==> src/rtl/wb_stage.sv <==
// ---------------------------------------------------------------------------
// wb_stage -- write-back pipeline register.
//
// Takes one instruction per cycle from the MEM stage, picks its write-back
// value, and registers the register-file write port.
//
// Write-back sources:
//   ALU result, load data, PC+4, or upper immediate.
//   Load data is the addressed byte, halfword or word lane of the raw memory
//   word, sign- or zero-extended.
//
// Parameters:
//   XLEN   datapath width, 32 or 64
//   RA_W   register-file address width
//   CNT_W  retired-instruction counter width
//
// Ports:
//   clk, rst_n                     clock, async active-low reset
//   in_valid / in_ready            input handshake (in_ready = !stall)
//   in_src                         00 ALU, 01 MEM, 10 PC+4, 11 IMM
//   in_alu, in_mem, in_imm, in_pc  operand sources
//   in_ld_f3, in_addr_lo           load type and low address bits
//   in_rd, in_we                   destination register and write intent
//   flush                          drop the presented instruction
//   stall                          freeze the output register
//   rf_we, rf_waddr, rf_wdata      registered register-file write port
//   fwd_valid                      write port is a usable bypass source
//   retired                        count of instructions that transferred
// ---------------------------------------------------------------------------
module wb_stage #(
    parameter int XLEN  = 32,
    parameter int RA_W  = 5,
    parameter int CNT_W = 32
) (
    input  logic             clk,
    input  logic             rst_n,
    input  logic             in_valid,
    output logic             in_ready,
    input  logic [1:0]       in_src,
    input  logic [XLEN-1:0]  in_alu,
    input  logic [XLEN-1:0]  in_mem,
    input  logic [XLEN-1:0]  in_imm,
    input  logic [XLEN-1:0]  in_pc,
    input  logic [2:0]       in_ld_f3,
    input  logic [2:0]       in_addr_lo,
    input  logic [RA_W-1:0]  in_rd,
    input  logic             in_we,
    input  logic             flush,
    input  logic             stall,
    output logic             rf_we,
    output logic [RA_W-1:0]  rf_waddr,
    output logic [XLEN-1:0]  rf_wdata,
    output logic             fwd_valid,
    output logic [CNT_W-1:0] retired
);

    localparam logic IS64 = (XLEN == 64);

    logic             rf_we_q,    rf_we_d;
    logic [RA_W-1:0]  rf_waddr_q, rf_waddr_d;
    logic [XLEN-1:0]  rf_wdata_q, rf_wdata_d;
    logic [CNT_W-1:0] retired_q,  retired_d;

    logic             xfer;
    logic [63:0]      mem64;
    logic [5:0]       shamt_b, shamt_h, shamt_w;
    logic [7:0]       lane_b;
    logic [15:0]      lane_h;
    logic [31:0]      lane_w;
    logic [63:0]      ld64;
    logic             ld_illegal;
    logic [XLEN-1:0]  wb_value;
    logic             wb_we;

    assign in_ready = !stall;
    assign xfer     = in_valid && !stall && !flush;

    // Lane extraction is done on a 64-bit view so both XLEN builds share one
    // datapath; on XLEN=32 the lane-select MSB is forced low, which also drops
    // the misaligned low bits for halfword and word accesses.
    assign mem64   = 64'(in_mem);
    assign shamt_b = {in_addr_lo[2] & IS64, in_addr_lo[1:0], 3'b000};
    assign shamt_h = {in_addr_lo[2] & IS64, in_addr_lo[1], 4'b0000};
    assign shamt_w = {in_addr_lo[2] & IS64, 5'b00000};
    assign lane_b  = mem64[shamt_b +: 8];
    assign lane_h  = mem64[shamt_h +: 16];
    assign lane_w  = mem64[shamt_w +: 32];

    assign ld_illegal = (in_ld_f3 == 3'b111) ||
                        (!IS64 && ((in_ld_f3 == 3'b011) || (in_ld_f3 == 3'b110)));

    always_comb begin
        ld64 = '0;
        case (in_ld_f3)
            3'b000:  ld64 = {{56{lane_b[7]}}, lane_b};
            3'b001:  ld64 = {{48{lane_h[15]}}, lane_h};
            3'b010:  ld64 = {{32{lane_w[31]}}, lane_w};
            3'b100:  ld64 = {56'd0, lane_b};
            3'b101:  ld64 = {48'd0, lane_h};
            3'b110:  ld64 = {32'd0, lane_w};
            3'b011:  ld64 = mem64;
            default: ld64 = '0;
        endcase
    end

    always_comb begin
        wb_value = '0;
        case (in_src)
            2'b00:   wb_value = in_alu;
            2'b01:   wb_value = ld_illegal ? '0 : XLEN'(ld64);
            2'b10:   wb_value = in_pc + XLEN'(4);
            default: wb_value = in_imm;
        endcase
    end

    // x0 writes still carry their data; only the enable is dropped.
    assign wb_we = in_we && (in_rd != '0) && !((in_src == 2'b01) && ld_illegal);

    always_comb begin
        rf_we_d    = rf_we_q;
        rf_waddr_d = rf_waddr_q;
        rf_wdata_d = rf_wdata_q;
        retired_d  = retired_q;
        if (!stall) begin
            if (xfer) begin
                rf_we_d    = wb_we;
                rf_waddr_d = in_rd;
                rf_wdata_d = wb_value;
                retired_d  = retired_q + CNT_W'(1);
            end else begin
                rf_we_d    = 1'b0;
                rf_waddr_d = '0;
                rf_wdata_d = '0;
            end
        end
    end

    always_ff @(posedge clk or negedge rst_n) begin
        if (!rst_n) begin
            rf_we_q    <= 1'b0;
            rf_waddr_q <= '0;
            rf_wdata_q <= '0;
            retired_q  <= '0;
        end else begin
            rf_we_q    <= rf_we_d;
            rf_waddr_q <= rf_waddr_d;
            rf_wdata_q <= rf_wdata_d;
            retired_q  <= retired_d;
        end
    end

    assign rf_we     = rf_we_q;
    assign rf_waddr  = rf_waddr_q;
    assign rf_wdata  = rf_wdata_q;
    assign fwd_valid = rf_we_q && (rf_waddr_q != '0);
    assign retired   = retired_q;

endmodule

==> config.mk <==
export PLATFORM = ihp-sg13g2
export DESIGN_NAME = wb_stage
export DESIGN_NICKNAME = d
export VERILOG_FILES = /design/src/rtl/wb_stage.sv
export SDC_FILE = /design/constraint.sdc
export NUM_CORES = 1
export LEC_CHECK = 0
export BUFFER_PORTS_ARGS = -buffer_cell sg13g2_buf_1
export CELL_PAD_IN_SITES_DETAIL_PLACEMENT = 1
export CELL_PAD_IN_SITES_GLOBAL_PLACEMENT = 1
export CORE_MARGIN = 25
export CORE_UTILIZATION = 34
export DETAILED_ROUTE_END_ITERATION = 12
export GPL_TIMING_DRIVEN = 1
export PLACE_DENSITY = 0.89
export SYNTH_ARGS = -nofsm -noshare
export SYNTH_HDL_FRONTEND = slang
export SYNTH_SLANG_ARGS = --single-unit
==> constraint.sdc <==
create_clock -name clk -period 1.48 [get_ports clk]
set_clock_uncertainty 0.05 [all_clocks]
set_input_delay 0.148 -clock clk [delete_from_list [all_inputs] [get_ports clk]]
set_output_delay 0.148 -clock clk [all_outputs]
set_load 0.01 [all_outputs]
==> results.toml, run 1 <==
[outcome]
status = "complete, but fails checks"
violations = "max-fanout violations, negative setup slack"

[logic_synthesis]
syn_inst = 532
synth_nets = 679
netlist_area_um2 = 8275
synth.avg_cell_area_um2 = 15.56
yosysSeqAreaShare_pct = 41.45
synth.distinct_cells = 31
synth_seq_cells = 70
synth_warnings = 1

[worst_setup_path]
critPathLaunchType = "flop"
crit_required_ns = 1.59
worstPathMaxFanout = 3
crit_type = "flop to flop"
worstPathArrival_ns = 1.64
cp-end-kind = "flop"

[timing]
tightest_slew_ns = 0.4051
maxSlewViolCount = 0
fmax_mhz = 657.0
tns_ns = -0.1684
rsz0062_at_grt = "true"
finalHoldViolations = 0
holdWs_ns = 0.03209
fin_ws_ns = -0.04201
setup_viol = 7
period_share_pct = 102.8
max_slew_margin_pct = 83.84
fin_crit_ns = 1.522
drv_fanout = 1

[power_and_ir_drop]
total_power_mw = 5.791
swShare_pct = 19.95
seqPwrFrac_pct = 47.5
power_density_nw_per_um2 = 512.6
p_leak_nw = 738.8
power.internal_mw = 4.635
peakVddDrop_mv = 13.87
p_switching_mw = 1.156
p_clk_share_pct = 40.5
p_comb_share_pct = 12.1

[cells_and_area]
final_area_um2 = 11300
final_util_pct = 48.05
drive_gt1_share_pct = 6.517
area_delta_synth_final_pct = 36.53
fin_cells = 844
insertedDiodeCount = 0
finalNetCount = 983

[cts]
numCtsBuffers = 17
clkLatencyLatePin_ns = 0.29
htree_levels = 4
cts_tree = "done"
clk_path_buf_depth = 2
cts-root-buf = "buf_8"
clk_pin_slew_ns = 0.03
cts.sinks = 70

[drt]
drt_wl_total_um = 29380
drc_errors = 0
drt_first_pass_iters = 4
wl_metal3_um = 12430
vias = 5082
vias_per_cell = 6.021
drtIter0Drc = 381
routed-wl-metal4_um = 864
antenna_left = 0
wl_metal2_um = 16040
wl_per_cell_um = 34.81

[place]
dp_hpwl_um = 24550
pre_cts_slack_ns = -0.1407
port_buffers = 217
place.gp.congestion = 0.6025
placed_cells = 797
place_area_um2 = 10270

[global_routing]
grt_max_degree = 17
grt_pass1_vias = 5391
track_usage_pct = 9.040
grt.overflow.total = 0
antenna_found_initial = 0
grt_pass1_wl_um = 42260

[die]
rows = 40
core_um2 = 23510
start_util_pct = 35.19
ioPinCount = 219
tapCellCount = 0
die_h_um = 206.0
die_width_um = 206.0
die_area_um2 = 42440

[job]
drv_cap = 0

[min_path]
hp-class = "input port to flop"
-- cell type report --
type	instances	area, um2
multi-input cells	403	4453
flip-flops and latches	70	3433
clock buffers	17	749.3
clock inverters	10	54.43
inverters	20	108.9
fillers	1707	12220
repair buffers	324	2500
-- synth_stat cells, drive strengths merged --
cell / n / area [um2]
dfrbpq: 70 / 3429
a22oi: 49 / 531.6
nand2: 48 / 348.4
buf: 39 / 317.5
o21ai: 38 / 344.7
xnor2: 36 / 522.5
nand3: 30 / 272.2
nor2: 30 / 225.0
xor2: 25 / 362.9
a221oi: 23 / 333.8
nand4: 21 / 228.6
inv: 20 / 108.9
and2: 18 / 163.3
a21o: 15 / 190.5
nor3: 14 / 148.8
mux2: 12 / 217.7
a21oi: 9 / 81.65
nand2b: 8 / 72.58
and3: 7 / 88.91
nor2b: 6 / 54.43
nor4: 6 / 108.9
and4: 3 / 43.55
or2: 3 / 27.22
mux4: 1 / 38.10
nand3b: 1 / 12.70
-- critical path, cell delays in order (launching register included) --
cell and delay (ns):
dfrbpq_1 0.19, and3_1 0.15, nand4_1 0.12, buf_4 0.12
nor4_2 0.21, buf_2 0.15, and3_1 0.13, nand4_1 0.14
xnor2_1 0.13
-- registers in the layout, indices dropped and copies added (netlist names) --
name	cells
rf_we	1
rf_waddr	5
rf_wdata	32
retired	32
-- what timing repair did --
item	4_1_cts	5_1_grt
hold endpoints to repair	4	0
hold buffers	4	0
endpoints found under the setup margin	11	12
setup buffers	9	7
resized for setup	3	7
pin swaps	7	5
-- layer usage --
layer   up-vias  share of wire, %  track usage (%)
Metal3      128                42            13.59
Metal1     2601                 -                -
Metal5        -              0.16                0
Metal4        2               2.9          0.09392
Metal2     2351                55            23.58
-- worst paths after layout --
path,start,end,slack (ns),cells after the start
worst max register to register,retired[1],retired[27],-0.04,8
min in group asynchronous,rst_n,retired[8],0.13,1
worst max-delay path,retired[1],retired[27],-0.04,8
worst min register to register,retired[31],retired[31],0.22,1
max in group asynchronous,rst_n,rf_wdata[7],0.83,3
worst min-delay path,in_alu[6],rf_wdata[6],0.03,3
-- kinds of logic after synthesis --
group | count (synthesis) | synth area share, %
compound gates | 134 | 17.92
xor+xnor | 61 | 10.70
buf+inv | 59 | 5.154
flops | 70 | 41.45
mux | 13 | 3.092
simple gates | 195 | 21.69
-- power groups by stage --
stage	combinational [mW]	sequential, mW	clock [mW]
floorplan	0.265	2.80	0
global placement	0.660	2.76	0
detailed placement	0.677	2.76	0
CTS	0.698	2.75	2.37
global route	0.771	2.76	2.45
finish	0.698	2.75	2.34
-- layout by cell type (no fill, tap or decap), types with 16 or more instances in the layout --
| cell type | Yosys | layout |
|---|---|---|
| a221oi_1 | 23 | 23 |
| a22oi_1 | 49 | 49 |
| and2_1 | 18 | 18 |
| buf_1 | 34 | 299 |
| buf_16 | 0 | 16 |
| dfrbpq_1 | 70 | 68 |
| inv_1 | 20 | 30 |
| nand2_1 | 48 | 47 |
| nand3_1 | 30 | 30 |
| nand4_1 | 21 | 21 |
| nor2_1 | 28 | 26 |
| o21ai_1 | 38 | 38 |
| xnor2_1 | 36 | 36 |
| xor2_1 | 25 | 25 |
(Power assumes the default switching activity.)
==> run 2, diff against run 1 <==
--- a/config.mk
+++ b/config.mk
@@ -9,10 +9,10 @@
 export CELL_PAD_IN_SITES_DETAIL_PLACEMENT = 1
 export CELL_PAD_IN_SITES_GLOBAL_PLACEMENT = 1
 export CORE_MARGIN = 25
-export CORE_UTILIZATION = 34
+export CORE_UTILIZATION = 38
 export DETAILED_ROUTE_END_ITERATION = 12
 export GPL_TIMING_DRIVEN = 1
-export PLACE_DENSITY = 0.89
+export PLACE_DENSITY = 0.94
 export SYNTH_ARGS = -nofsm -noshare
 export SYNTH_HDL_FRONTEND = slang
 export SYNTH_SLANG_ARGS = --single-unit
==> constraint.sdc (replaced) <==
create_clock -name clk -period 1.45 [get_ports clk]
set_clock_uncertainty 0.05 [all_clocks]
set_input_delay 0.145 -clock clk [delete_from_list [all_inputs] [get_ports clk]]
set_output_delay 0.145 -clock clk [all_outputs]
set_load 0.01 [all_outputs]
==> results.toml, run 2 (synthesized netlist as in run 1, its figures left out) <==
[cells_and_area]
insertedDiodeCount = 0
finalNetCount = 974
final_util_pct = 53.28
fillCellCount = 1535
layout_common_cells = "buf_1, dfrbpq_1, a22oi_1"
final_common_cell = "buf_1"
fin_cells = 835
area_delta_synth_final_pct = 35.83
drive_gt1_share_pct = 6.228

[worst_setup_path]
reg2reg_depth = 7
cp_slowest_cell = "nor4_2"
reg2reg_from = "retired[1]"
worstPathMaxFanout = 7
endpoint = "retired[30]"
r2r-end = "retired[30]"
crit_required_ns = 1.56
crit_start = "retired[1]"
worstPathArrival_ns = 1.58
crit_cells = 7
crit_family = "simple AND/OR/NAND/NOR gates"
reg2reg_slack_ns = -0.02
crit_type = "flop to flop"
critPathLaunchType = "flop"
crit_chain = "and3_1, nand4_1, buf_4, nor4_2, nand3_1, nor3_1, xor2_1"
crit_path_max_incr_delay_ns = 0.22
cp-end-kind = "flop"
path_buf_inv = 1

[timing]
period_share_pct = 101.4
tightest_slew_ns = 0.3429
setup_viol = 1
rsz0062_at_grt = "true"
fin_crit_ns = 1.470
maxSlewViolCount = 0
drv_fanout = 1
fmax_mhz = 680.2
finalHoldViolations = 0
max_slew_margin_pct = 86.32
fin_ws_ns = -0.02013

[power_and_ir_drop]
p_leak_nw = 588.5
power_density_nw_per_um2 = 525.7
peakVddDrop_mv = 18.07

[cts]
clk_pin_slew_ns = 0.03
cts.sinks = 70
clk_path_buf_depth = 2
htree_levels = 4
cts-root-buf = "buf_8"
numCtsBuffers = 17
cts_tree = "done"
clkLatencyLatePin_ns = 0.29

[die]
rows = 38
die_area_um2 = 39030
ioPinCount = 219
start_util_pct = 39.22
die_width_um = 197.6
die_h_um = 197.6
tapCellCount = 0
core_um2 = 21100

[drt]
wl_per_cell_um = 34.40
drc_errors = 0
antenna_left = 0
vias_per_cell = 6.047
drtIter0Drc = 387
vias = 5049
drt_wl_total_um = 28730
drt_first_pass_iters = 4

[global_routing]
grt_max_degree = 17
grt.overflow.total = 0
antenna_found_initial = 0
grt_pass1_wl_um = 41770
track_usage_pct = 9.666
grt_pass1_vias = 5326

[place]
port_buffers = 217
place.gp.congestion = 0.6038
dp_hpwl_um = 23960
placed_cells = 795

[min_path]
hp-class = "input port to flop"

[job]
drv_cap = 0

[outcome]
status = "complete, but fails checks"
violations = "max-fanout violations, negative setup slack"
run 2: changes by cell type in the layout (fill, tap and decap cells not counted), sizes merged:
| cell | delta |
|---|---|
| buf | -9 |
run 2: area by class of cell:
class / instances / area, um2 / area share (%)
sequential: 70 / 3433 / 30.54
clock inverter: 10 / 54.43 / 0.4843
timing repair buffer: 315 / 2442 / 21.73
clock buffer: 17 / 749.3 / 6.667
inverter: 20 / 108.9 / 0.9685
multi-input combinational: 403 / 4453 / 39.61
run 2: worst min-delay path by stage:
stage                      from  slack, ns     endpoint  cells after the start
finish                 in_rd[4]       0.03  rf_waddr[4]                      3
CTS                    in_rd[4]       0.01  rf_waddr[4]                      3
detailed placement  retired[31]       0.23  retired[31]                      1
floorplan                 rst_n       0.19   retired[0]                      0
global route           in_rd[4]       0.01  rf_waddr[4]                      3
global placement    retired[31]       0.22  retired[31]                      1
run 2: repair_timing:
item | CTS | global route
endpoints found under the setup margin | 10 | 16
pin swaps | 6 | 11
resized for setup | 3 | 11
setup buffers | 4 | 7
hold endpoints to repair | 3 | 1
hold buffers | 3 | 1
run 2: stage by stage:
step	hold WS, ns	power (mW)	setup WS [ns]	cell area, um2	TNS (ns)
2_1_floorplan	0.1920	3.126	0.01404	8275	0
3_3_place_gp	0.2155	3.475	-0.06248	10240	-0.1602
3_5_place_dp	0.2312	3.505	-0.1200	10240	-0.6358
4_1_cts	0.01335	5.923	0.0007476	11140	0
5_1_grt	0.01043	6.114	-0.1332	11240	-0.8659
6_report	0.02624	5.909	-0.02013	11240	-0.02013
run 2: worst reg2reg max path: stages (launching register included):
cell and delay (ns):
dfrbpq_1 0.19, and3_1 0.15, nand4_1 0.10, buf_4 0.12
nor4_2 0.22, nand3_1 0.21, nor3_1 0.19, xor2_1 0.13
run 2: power by group:
| group | switching, mW | internal (mW) |
|---|---|---|
| registers | 0.0431 | 2.76 |
| logic | 0.409 | 0.302 |
| clock network | 0.724 | 1.67 |
| total | 1.18 | 4.73 |
run 2: per-layer routing:
layer / part of all wire [%] / GRT usage (%) / wire (um)
Metal3: 42 / 14.45 / 12170
Metal2: 55 / 25.16 / 15730
Metal5: 0 / 0 / 0
Metal4: 2.9 / 0.2719 / 825
